File: src/rtl/piece_mover_if.sv
// piece_mover_if: scancode in, playfield bitmap, bar position and status pulses out
interface piece_mover_if #(
  parameter int COLS = 20,
  parameter int ROWS = 20
);
  logic [7:0]               ps2_out;
  logic [COLS*ROWS-1:0]     field;
  logic [$clog2(COLS)-1:0]  col;
  logic [$clog2(ROWS)-1:0]  row;
  logic                     moved;
  logic                     blocked;
  logic                     busy;
  modport master (output ps2_out, input field, col, row, moved, blocked, busy);
  modport slave  (input ps2_out, output field, col, row, moved, blocked, busy);
endinterface

File: src/rtl/piece_mover.sv
// piece_mover: moves a horizontal bar one cell per accepted scancode, with bounds checks and hold-off
module piece_mover #(
  parameter int COLS = 20,
  parameter int ROWS = 20,
  parameter int PIECE_W = 3,
  parameter int INIT_COL = 8,
  parameter int INIT_ROW = 3,
  parameter int HOLDOFF = 5000000,
  parameter logic [7:0] KEY_COL_INC = 8'h34,
  parameter logic [7:0] KEY_COL_DEC = 8'h23,
  parameter logic [7:0] KEY_ROW_DEC = 8'h2d,
  parameter logic [7:0] KEY_ROW_INC = 8'h2b
) (
  input logic clock,
  input logic reset,
  piece_mover_if.slave bus
);
  localparam int CW = $clog2(COLS);
  localparam int RW = $clog2(ROWS);
  localparam int N = COLS * ROWS;
  localparam int HW = $clog2(HOLDOFF + 1);
  localparam logic [N-1:0] BAR = N'({PIECE_W{1'b1}});
  localparam logic [CW-1:0] CMAX = CW'(COLS - PIECE_W);
  localparam logic [RW-1:0] RMAX = RW'(ROWS - 1);
  localparam logic [1:0] IDLE = 2'd0, MOVE = 2'd1, HOLD = 2'd2;
  logic [1:0] state;
  logic [7:0] key;
  logic [HW-1:0] cnt;
  logic [CW-1:0] col_q, col_n;
  logic [RW-1:0] row_q, row_n;
  logic [N-1:0] field_q;
  logic moved_q, blocked_q, legal, is_key;
  function automatic logic [N-1:0] build(input logic [CW-1:0] c, input logic [RW-1:0] r);
    return BAR << (int'(r) * COLS + int'(c));
  endfunction
  always_comb begin
    is_key = bus.ps2_out == KEY_COL_INC || bus.ps2_out == KEY_COL_DEC ||
             bus.ps2_out == KEY_ROW_INC || bus.ps2_out == KEY_ROW_DEC;
    legal = key == KEY_COL_INC ? col_q < CMAX :
            key == KEY_COL_DEC ? col_q != '0 :
            key == KEY_ROW_INC ? row_q < RMAX : row_q != '0;
    col_n = key == KEY_COL_INC ? col_q + CW'(1) : key == KEY_COL_DEC ? col_q - CW'(1) : col_q;
    row_n = key == KEY_ROW_INC ? row_q + RW'(1) : key == KEY_ROW_DEC ? row_q - RW'(1) : row_q;
  end
  always_ff @(posedge clock) begin
    if (reset) begin
      state <= IDLE;
      key <= '0;
      cnt <= '0;
      col_q <= CW'(INIT_COL);
      row_q <= RW'(INIT_ROW);
      field_q <= build(CW'(INIT_COL), RW'(INIT_ROW));
      moved_q <= 1'b0;
      blocked_q <= 1'b0;
    end else begin
      moved_q <= 1'b0;
      blocked_q <= 1'b0;
      if (state == IDLE && is_key) begin
        key <= bus.ps2_out;
        state <= MOVE;
      end
      if (state == MOVE) begin
        state <= HOLD;
        cnt <= HW'(HOLDOFF - 1);
        moved_q <= legal;
        blocked_q <= !legal;
        if (legal) begin
          col_q <= col_n;
          row_q <= row_n;
          field_q <= build(col_n, row_n);
        end
      end
      if (state == HOLD) begin
        if (cnt == '0) state <= IDLE;
        else cnt <= cnt - HW'(1);
      end
    end
  end
  assign bus.field = field_q;
  assign bus.col = col_q;
  assign bus.row = row_q;
  assign bus.moved = moved_q;
  assign bus.blocked = blocked_q;
  assign bus.busy = state != IDLE;
endmodule

File: src/flat_wrapper.sv
// flat-port wrapper written by rule: the top's interface ports become plain ports
module piece_mover_flat 
#(
  parameter int COLS = 20,
  parameter int ROWS = 20,
  parameter int PIECE_W = 3,
  parameter int INIT_COL = 8,
  parameter int INIT_ROW = 3,
  parameter int HOLDOFF = 5000000,
  parameter logic [7:0] KEY_COL_INC = 8'h34,
  parameter logic [7:0] KEY_COL_DEC = 8'h23,
  parameter logic [7:0] KEY_ROW_DEC = 8'h2d,
  parameter logic [7:0] KEY_ROW_INC = 8'h2b
)
  (clock, reset, bus_ps2_out, bus_field, bus_col, bus_row, bus_moved, bus_blocked, bus_busy);
  piece_mover_if #(.COLS(COLS), .ROWS(ROWS)) bus_i ();
  input logic clock;
  input logic reset;
  input wire logic [$bits(bus_i.ps2_out)-1:0] bus_ps2_out;
  output wire logic [$bits(bus_i.field)-1:0] bus_field;
  output wire logic [$bits(bus_i.col)-1:0] bus_col;
  output wire logic [$bits(bus_i.row)-1:0] bus_row;
  output wire logic [$bits(bus_i.moved)-1:0] bus_moved;
  output wire logic [$bits(bus_i.blocked)-1:0] bus_blocked;
  output wire logic [$bits(bus_i.busy)-1:0] bus_busy;
  assign bus_i.ps2_out = bus_ps2_out;
  assign bus_field = bus_i.field;
  assign bus_col = bus_i.col;
  assign bus_row = bus_i.row;
  assign bus_moved = bus_i.moved;
  assign bus_blocked = bus_i.blocked;
  assign bus_busy = bus_i.busy;
  piece_mover #(.COLS(COLS), .ROWS(ROWS), .PIECE_W(PIECE_W), .INIT_COL(INIT_COL), .INIT_ROW(INIT_ROW), .HOLDOFF(HOLDOFF), .KEY_COL_INC(KEY_COL_INC), .KEY_COL_DEC(KEY_COL_DEC), .KEY_ROW_DEC(KEY_ROW_DEC), .KEY_ROW_INC(KEY_ROW_INC)) u_core (.clock(clock), .reset(reset), .bus(bus_i));
endmodule
File: config.mk
export PLATFORM = asap7
export DESIGN_NAME = piece_mover_flat
export DESIGN_NICKNAME = d
export VERILOG_FILES = /design/src/rtl/piece_mover_if.sv /design/src/rtl/piece_mover.sv /design/src/flat_wrapper.sv
export SDC_FILE = /design/constraint.sdc
export NUM_CORES = 1
export LEC_CHECK = 0
export BUFFER_PORTS_ARGS = -buffer_cell BUFx4_ASAP7_75t_R
export CAP_MARGIN = 20
export CELL_PAD_IN_SITES_DETAIL_PLACEMENT = 0
export CELL_PAD_IN_SITES_GLOBAL_PLACEMENT = 1
export CORE_MARGIN = 1.5
export CORE_UTILIZATION = 45
export CORNER = TC
export CTS_CLUSTER_DIAMETER = 5
export DETAILED_ROUTE_END_ITERATION = 12
export GPL_TIMING_DRIVEN = 0
export PLACE_DENSITY = 0.88
export SETUP_SLACK_MARGIN = 10.0
export SYNTH_ARGS = -nofsm -noshare
export SYNTH_HDL_FRONTEND = slang
export SYNTH_SLANG_ARGS = --single-unit
File: constraint.sdc
# times in ps, capacitances in fF
create_clock -name clock -period 1730 [get_ports clock]
set_clock_uncertainty 15 [all_clocks]
set_input_delay 519 -clock clock [delete_from_list [all_inputs] [get_ports clock]]
set_output_delay 519 -clock clock [all_outputs]
set_load 1 [all_outputs]
==> results of run 1 <==
power groups by stage:
stage	Clock, mW	Combinational (mW)	Sequential (mW)
after global routing	0.398	0.0309	0.308
final	0.386	0.0299	0.308
after floorplan	0	0.0239	0.317
after CTS	0.387	0.0297	0.308
after detailed placement	0	0.0296	0.317
after global placement	0	0.0294	0.317
flip-flops by register name, summed over array words and instances, names as in the netlist:
register / cells
u_core.bus.field: 400
u_core.cnt: 23
u_core.key: 8
u_core.bus.col: 5
u_core.bus.row: 5
u_core.state: 2
u_core.bus.blocked: 1
u_core.bus.moved: 1
final cells by class:
class | instances | share of cell area [%]
Buffer | 161 | 4.27
Clock buffer | 61 | 5.06
Clock inverter | 31 | 2.15
Inverter | 453 | 5.83
Multi-Input combinational cell | 866 | 30.8
Sequential cell | 445 | 37.9
Tap cell | 180 | 1.53
Timing Repair Buffer | 422 | 12.6
cells in the final DEF, fill, tap and decap left out, types with 28 or more instances in the layout:
cell	netlist	routed
INVx1	446	446
DFFHQNx1	445	445
BUFx4	0	422
OAI22x1	370	370
BUFx2	113	117
OR3x1	64	64
NAND2x1	63	63
BUFx16f	0	46
AO21x1	37	37
AND2x2	34	34
OR2x2	34	34
OA21x2	31	31
AND3x1	29	29
OR4x1	28	28
layer usage:
metal | routed length (um) | share of wire [%] | vias up | track usage, %
M1 | - | - | 7362 | -
M2 | 2720 | 34 | 11100 | 26.7
M3 | 3910 | 49 | 1529 | 25.5
M4 | 1000 | 13 | 342 | 4.49
M5 | 266 | 3.4 | 2 | 2.50
M6 | 3 | 0.038 | 0 | 0
M7 | 0 | 0 | - | 0
how the worst min path moves through the flow:
| stage | startpoint | endpoint | slack, ps |
|---|---|---|---|
| global route | u_core.bus.field[290]$_SDFFE_PP0P_ | u_core.bus.field[290]$_SDFFE_PP0P_ | 38 |
| global placement | u_core.bus.field[221]$_SDFFE_PP0P_ | u_core.bus.field[221]$_SDFFE_PP0P_ | 37 |
| finish | u_core.bus.field[167]$_SDFFE_PP0P_ | u_core.bus.field[167]$_SDFFE_PP0P_ | 37 |
| detailed placement | u_core.bus.field[167]$_SDFFE_PP0P_ | u_core.bus.field[167]$_SDFFE_PP0P_ | 37 |
| floorplan | u_core.bus.field[130]$_SDFFE_PP0P_ | u_core.bus.field[130]$_SDFFE_PP0P_ | 36 |
| CTS | u_core.bus.field[167]$_SDFFE_PP0P_ | u_core.bus.field[167]$_SDFFE_PP0P_ | 37 |
stage by stage:
stage	power (mW)	setup slack [ps]	utilization (%)	instances
2_1_floorplan	0.341	963	-	1925
6_report	0.724	858	57.7	2619
3_3_place_gp	0.346	887	53.5	2527
5_1_grt	0.737	836	57.7	2619
4_1_cts	0.725	875	57.7	2619
3_5_place_dp	0.347	882	53.5	2527
worst max-delay path, stage by stage, from the launching register on:
cell and delay [ps]:
DFFHQNx1 66, INVx1 29, AND4x1 55, AND2x2 30
XNOR2x2 35, AO21x1 19, BUFx2 28, NAND2x1 26
AND4x1 34, INVx1 14, FAx1 88, OA21x2 39
AND3x1 32, FAx1 94, INVx1 27, OR3x1 32
BUFx2 34, OR4x1 46, BUFx3 32, BUFx3 39
OAI22x1 25
cells by family after synthesis:
family | after synthesis
and+or+nand+nor | 315
xor gates and xnor gates | 21
adders and majority gates | 6
buffers and inverters | 614
AOI/OAI and AO/OA | 524
DFF | 445
==> results.yml, run 1 <==
yosys:
  ys_top_cells_by_area: "DFFHQNx1 (48%), OAI22x1 (20%), INVx1 (7.2%)"
  synth.most_common_cell: "INVx1"
  yosys_most_used_dff: "DFFHQNx1"
  ys_ff_latch: 445
  synth_compound_area_share_pct: 26.6
  synth_cells: 1925
  synth_comb_area_leader: "compound AO/OA/AOI/OAI gates"
  yosysTopAreaCellShare_pct: 48.1
  synth_cell_type_count: 47
  synth_top_cell_by_area: "DFFHQNx1"
  syn_area_per_cell_um2: 0.140
  yosysSeqAreaShare_pct: 48.1
  syn_area_um2: 270
  yosys.area_share.xor_xnor_pct: 1.26
  ys.warnings.count: 1
  async_reset_ff_share_pct: 0
  yosys.area_share.simple_pct: 10.8
  synth_nets: 1939
  synthAdderAreaFrac_pct: 0.400
  synth_commonest_cells: "INVx1 (446), DFFHQNx1 (445), OAI22x1 (370)"
timing:
  setup_viol: 0
  drv_slew: 0
  max_freq_mhz: 1150
  finalCriticalPeriod_ps: 872
  finalHoldViolations: 0
  holdWs_ps: 37.0
  fin_tns_setup_ps: 0
  worstMarginPinSlew_ps: 166
  grt_setup_unrepaired: "false"
  slew_headroom_pct: 48.1
  min_period_over_period_pct: 50.4
die:
  die_area_um2: 755
  core-area_um2: 594
  floorplan.io_pins: 423
  die_h_um: 27.5
  fp-row-count: 90
  start_util_pct: 45.4
  die_w_um: 27.5
critical_path:
  cp.required_ps: 1794
  r2r_slack_ps: 858
  critical_path_class: "reg2reg"
  endpoint: "u_core.bus.field[91]$_SDFFE_PP0P_"
  worstPathMaxFanout: 10
  startpoint: "u_core.key[0]$_SDFFE_PP0P_"
  r2r_end: "u_core.bus.field[91]$_SDFFE_PP0P_"
  timing.rr.start: "u_core.key[0]$_SDFFE_PP0P_"
  worstSetupEndpointType: "flip-flop"
  rr_worst_depth: 20
  worstPathArrival_ps: 936
  start_kind: "flip-flop"
layout:
  fillers: 2912
  multi_input_area_um2: 105
  syn_to_final_growth_pct: 27.1
  regArea_um2: 130
  drive_gt1_share_pct: 34.2
  num_antenna_cells: 0
  nets: 2413
  fin_area_um2: 343
clocking:
  worstSkewPairLatency_ps: 105
  tritoncts: "built"
  max-clock-path-buffers: 3
  postCtsHoldBufs: 0
  cts_made_buffers: 50
  cts-htree-levels: 2
  cts.sinks: 445
  cts-root-buf: "BUFx8"
  cts_post_setup_buffers_inserted: 0
  ctsResizeCount: 0
  clkTransAtPathRegs_ps: 14
routing:
  drt_first_pass_iters: 5
  antenna_left: 0
  wl_um: 7910
  routedWlPerCell_um: 3.02
  vias_per_cell: 7.78
  vias: 20400
  first_iter_violations: 447
  drc_errors: 0
global_routing:
  grt_pass1_wl_um: 11500
  overflow: 0
  grt_pass1_vias: 18300
  grt_use_total_pct: 12.2
  grt_max_degree: 19
power_and_ir_drop:
  swShare_pct: 25.0
  p_comb_share_pct: 4.1
  ir_worst_vdd_uv: 793
  p_leak_nw: 374
  power_density_nw_per_um2: 2110
  pwr-share-clk_pct: 53.3
  intPower_mw: 0.542
  p_sw_mw: 0.181
  pwr-share-seq_pct: 42.6
job:
  max_cap_violations: 0
place:
  post-dp-hpwl_um: 6270
  place_area_um2: 318
  gp_congestion: 0.591
  port_buffers: 422
run_status:
  outcome: "completed"
worst_hold_path:
  hold_path_class: "reg2reg"
  hold_path_depth: 1
(Power assumes the default switching activity.)
==> run 2, diff against run 1 <==
ABC_AREA = 1   (was unset)
CORE_UTILIZATION = 41   (was 45)
PLACE_DENSITY = 0.84   (was 0.88)
clock period = 750 ps   (was 1730 ps; I/O delays follow)
==> results.yml, run 2 <==
global_routing:
  overflow: 0
  grt_pass1_vias: 23600
  grt_use_total_pct: 11.9
  grt_pass1_wl_um: 15200
  grt_max_degree: 14
yosys:
  synth_cell_type_count: 29
  synth_cells: 2968
  synth_top_cell_by_area: "DFFHQNx1"
  yosysTopAreaCellShare_pct: 36.1
  syn_area_um2: 359
  yosysSeqAreaShare_pct: 36.1
  async_reset_ff_share_pct: 0
  ys_ff_latch: 445
  syn_area_per_cell_um2: 0.121
  synth.most_common_cell: "NAND2x1"
  ys.warnings.count: 1
  yosys_most_used_dff: "DFFHQNx1"
  synth_commonest_cells: "NAND2x1 (759), INVx1 (469), AOI21x1 (458)"
  ys_top_cells_by_area: "DFFHQNx1 (36%), NAND2x1 (18%), AOI21x1 (15%)"
  synth_nets: 2982
die:
  die_area_um2: 1060
  start_util_pct: 41.3
  core-area_um2: 869
  fp-row-count: 109
  floorplan.io_pins: 423
  die_h_um: 32.6
  die_w_um: 32.6
place:
  port_buffers: 421
  post-dp-hpwl_um: 8600
  post-place-ws_ps: -102
  post-place-cells: 3662
  gp_congestion: 0.634
layout:
  num_antenna_cells: 0
  nets: 3511
  final_common_cell: "NAND2x1"
  largest_reg_flops: 400
  regArea_um2: 130
  fin_cells: 3831
  mostFrequentLayoutCells: "NAND2x1 (759), INVx1 (469), AOI21x1 (458)"
  syn_to_final_growth_pct: 25.4
  drive_gt1_share_pct: 26.0
  multi_input_area_um2: 194
  fillers: 4614
job:
  max_cap_violations: 0
clocking:
  cts.sinks: 445
  postCtsHoldBufs: 0
  worstSkewPairLatency_ps: 103
  cts_made_buffers: 74
  max-clock-path-buffers: 3
  clkTransAtPathRegs_ps: 11
  cts-htree-levels: 3
  tritoncts: "built"
  cts-root-buf: "BUFx8"
worst_hold_path:
  hold_path_class: "reg2reg"
  whs_endpoint: "u_core.cnt[2]$_SDFF_PP0_"
  hold_path_depth: 1
  hold_start: "u_core.cnt[2]$_SDFF_PP0_"
timing:
  slew_headroom_pct: 45.0
  drv_slew: 0
  min_period_over_period_pct: 96.2
  setup_viol: 0
  max_freq_mhz: 1390
  finalHoldViolations: 0
  finalCriticalPeriod_ps: 722
  grt_setup_unrepaired: "true"
  holdWs_ps: 44.8
  setup_slack_ps: 28.2
  worstMarginPinSlew_ps: 176
critical_path:
  worstPathArrival_ps: 793
  worstSetupEndpointType: "flip-flop"
  timing.rr.start: "u_core.key[4]$_SDFFE_PP0P_"
  start_kind: "flip-flop"
  rr_worst_depth: 22
  startpoint: "u_core.key[4]$_SDFFE_PP0P_"
  cp.required_ps: 821
  critical_path_class: "reg2reg"
  r2r_slack_ps: 28
  worstPathMaxFanout: 10
  r2r_end: "u_core.bus.field[130]$_SDFFE_PP0P_"
routing:
  first_iter_violations: 348
  vias_per_cell: 6.97
  routedWlPerCell_um: 2.82
  wl_um: 10800
  vias: 26700
  drc_errors: 0
  route.m4.wl_um: 1150
  antenna_left: 0
  wl_m3_um: 5160
  drt_first_pass_iters: 4
  drt-m2-wl_um: 4090
power_and_ir_drop:
  power_density_nw_per_um2: 4980
  ir_worst_vdd_uv: 2070
  p_leak_nw: 485
run_status:
  outcome: "completed"
==> run 2: cell types whose count changed in the layout (fill, tap and decap cells not counted), moves of 30 or more <==
cell	previous run	this run
BUFx3	17	64
OR3x1	64	11
NAND3x1	3	177
AND2x2	34	75
AOI21x1	18	458
NAND2x1	63	759
OAI21x1	5	35
OAI22x1	370	0
NOR2x1	20	194
OR2x2	34	0
==> run 2: worst max path at each step <==
stage | end | cells after the start
6_report | u_core.bus.field[130]$_SDFFE_PP0P_ | 22
5_1_grt | u_core.bus.field[130]$_SDFFE_PP0P_ | 22
4_1_cts | u_core.bus.field[122]$_SDFFE_PP0P_ | 22
3_5_place_dp | u_core.bus.field[385]$_SDFFE_PP0P_ | 18
3_3_place_gp | u_core.bus.field[385]$_SDFFE_PP0P_ | 18
2_1_floorplan | u_core.bus.field[132]$_SDFFE_PP0P_ | 22
==> run 2: area by class of cell <==
cell class	instances	share of cell area, %
Tap cell	273	1.77
Sequential cell	445	28.8
Buffer	193	3.67
Clock inverter	32	1.24
Inverter	475	4.63
Multi-Input combinational cell	1856	42.9
Clock buffer	105	6.80
Timing Repair Buffer	452	10.1
==> run 2: through the flow <==
step           total power, mW  instance area (um^2)  setup TNS, ps  utilization [%]
2_1_floorplan            0.904                   360              0                -
3_3_place_gp             0.942                   411         -19941             47.3
3_5_place_dp             0.942                   411         -20462             47.3
4_1_cts                   2.24                   448              0             51.6
5_1_grt                   2.28                   451              0             51.8
6_report                  2.24                   451              0             51.8
==> run 2: what timing repair did <==
action,in CTS,in global routing
pin swaps,4,6
setup buffers,5,26
gates resized for setup,3,0
endpoints found under the setup margin,284,276
cloned,0,1
==> run 2: worst max-delay path: stages, from the launching register on <==
cell and delay, ps:
DFFHQNx1 65, BUFx3 30, NAND2x2 15, NOR2x2 24
NAND2x2 29, AOI21x1 21, AOI21x1 31, BUFx3 27
BUFx3 19, XOR2x2 33, FAx1 54, BUFx3 27
NAND3x2 24, NOR2x1 20, FAx1 59, INVx1 28
NOR2x1 20, AND2x2 24, BUFx4f 24, BUFx12f 25
BUFx6f 24, NAND2x1 27, AOI21x1 12
==> run 2: per-layer routing <==
metal	global-route usage, %	share of wire (%)
M2	26.4	38
M3	24.0	48
M4	4.40	11
M5	2.82	3.6
M6	0.0692	0.065
M7	0.161	0.15
==> run 2: power by group <==
group | switching [mW] | internal, mW
Combinational | 0.160 | 0.0524
Sequential | 0.00222 | 0.714
Clock | 0.419 | 0.893
==> run 2: cells by family after synthesis <==
group	Yosys count	share of synthesized area, %
AND/OR/NAND/NOR	1263	34.7
buffers and inverters	668	10.1
AO/OA/AOI/OAI	568	18.0
flip-flops	445	36.1
XOR/XNOR	20	0.893
adder cells (fa/ha/maj)	4	0.227
==> run 3, diff against run 2 <==
REMOVE_ABC_BUFFERS = 1   (was unset)
==> results.yml, run 3 (synthesis gave the netlist of run 2 again) <==
routing:
  drt-m2-wl_um: 3590
  routedWlPerCell_um: 2.37
  first_iter_violations: 353
  wl_um: 9040
  vias: 25200
  drt_first_pass_iters: 4
  drc_errors: 0
  route.m4.wl_um: 754
  vias_per_cell: 6.61
  antenna_left: 0
  wl_m3_um: 4390
die:
  die_h_um: 32.6
  die_area_um2: 1060
  die_w_um: 32.6
  floorplan.io_pins: 423
  core-area_um2: 869
  start_util_pct: 41.3
  fp-row-count: 109
critical_path:
  start_kind: "flip-flop"
  worstPathMaxFanout: 12
  critical_path_class: "reg2reg"
  worstPathArrival_ps: 774
  endpoint: "u_core.bus.field[182]$_SDFFE_PP0P_"
  startpoint: "u_core.key[0]$_SDFFE_PP0P_"
  rr_worst_depth: 22
  cp.required_ps: 810
  r2r_slack_ps: 36
  r2r_end: "u_core.bus.field[182]$_SDFFE_PP0P_"
  worstSetupEndpointType: "flip-flop"
  timing.rr.start: "u_core.key[0]$_SDFFE_PP0P_"
clocking:
  worstSkewPairLatency_ps: 104
  cts-htree-levels: 3
  cts_made_buffers: 82
  cts-root-buf: "BUFx8"
  postCtsHoldBufs: 0
  max-clock-path-buffers: 3
  clkTransAtPathRegs_ps: 11
  tritoncts: "built"
  cts.sinks: 445
timing:
  drv_slew: 0
  setup_viol: 0
  worstMarginPinSlew_ps: 284
  slew_headroom_pct: 11.2
  grt_setup_unrepaired: "false"
  finalHoldViolations: 0
  min_period_over_period_pct: 95.1
  finalCriticalPeriod_ps: 714
  setup_slack_ps: 36.5
  max_freq_mhz: 1400
layout:
  final_common_cell: "NAND2x1"
  syn_to_final_growth_pct: 29.6
  largest_reg_flops: 400
  mostFrequentLayoutCells: "NAND2x1 (755), INVx1 (466), AOI21x1 (458)"
  nets: 3482
  drive_gt1_share_pct: 25.9
  fin_cells: 3811
  num_antenna_cells: 0
global_routing:
  overflow: 0
  grt_use_total_pct: 10.0
  grt_pass1_vias: 22900
  grt_max_degree: 79
  grt_pass1_wl_um: 13500
power_and_ir_drop:
  p_leak_nw: 533
  power_density_nw_per_um2: 4990
  ir_worst_vdd_uv: 2870
worst_hold_path:
  hold_path_class: "reg2reg"
job:
  max_cap_violations: 0
place:
  post-dp-hpwl_um: 6630
  gp_congestion: 0.544
  post-place-cells: 3584
  port_buffers: 422
  post-place-ws_ps: -155
run_status:
  outcome: "completed"
## run 3: worst min-delay path by stage
stage | startpoint | to | slack, ps | cells after the start
after global routing | u_core.cnt[2]$_SDFF_PP0_ | u_core.cnt[2]$_SDFF_PP0_ | 46 | 1
after CTS | u_core.cnt[2]$_SDFF_PP0_ | u_core.cnt[2]$_SDFF_PP0_ | 44 | 1
after floorplan | u_core.cnt[2]$_SDFF_PP0_ | u_core.cnt[2]$_SDFF_PP0_ | 41 | 1
final | u_core.cnt[2]$_SDFF_PP0_ | u_core.cnt[2]$_SDFF_PP0_ | 45 | 1
after global placement | u_core.cnt[2]$_SDFF_PP0_ | u_core.cnt[2]$_SDFF_PP0_ | 43 | 1
after detailed placement | u_core.cnt[2]$_SDFF_PP0_ | u_core.cnt[2]$_SDFF_PP0_ | 43 | 1
## run 3: worst max-delay path, cell delays in order, from the launching register on
cell and delay, ps:
DFFHQNx1 61, BUFx3 28, NAND2x1 15, NOR3x1 22, NAND2x2 26, INVx2 12
AO32x1 33, XOR2x2 33, FAx1 39, INVx1 26, NAND2x1 19, OAI21x1 21
NAND3x2 26, BUFx6f 21, XNOR2x2 44, NOR2x2 38, BUFx10 40, BUFx6f 26
BUFx10 30, BUFx10 30, BUFx10 29, NAND2x1 13, AOI21x1 12
## run 3: per-layer routing
metal / vias up / GRT usage [%]
M1: 10100 / -
M2: 13600 / 23.0
M3: 1089 / 20.3
M4: 368 / 3.05
M5: 6 / 2.44
M6: 0 / 0
M7: - / 0
## run 3: cell type report
cell class,instances,area [um^2]
clock inverters,44,6.77
inverters,475,21.0
repair buffers,608,74.2
well taps,273,7.96
clock buffers,110,31.6
multi-input cells,1856,194
fillers,4331,404
flip-flops and latches,445,130
## run 3: report_power, final
part | leakage [nW] | switching, mW | internal, mW
clock network | 55.5 | 0.445 | 0.923
logic | 380 | 0.159 | 0.0784
registers | 97.3 | 0.00257 | 0.715
total | 533 | 0.607 | 1.72
## run 3: timing repair
item,CTS,global route
cloned,1,2
setup endpoints to repair,400,143
gates resized for setup,14,13
pin swaps,18,13
setup buffers,35,36
## run 3: through the flow
step,total power [mW],cell area (um^2),setup TNS (ps),hold WS [ps],utilization [%]
detailed placement,0.963,419,-44706,43.3,48.2
floorplan,0.865,344,-1063570,41.2,-
global route,2.38,465,0,45.7,53.5
CTS,2.33,461,0,44.1,53.1
finish,2.32,465,0,44.6,53.5
global placement,0.920,395,-1533200,43.2,45.4
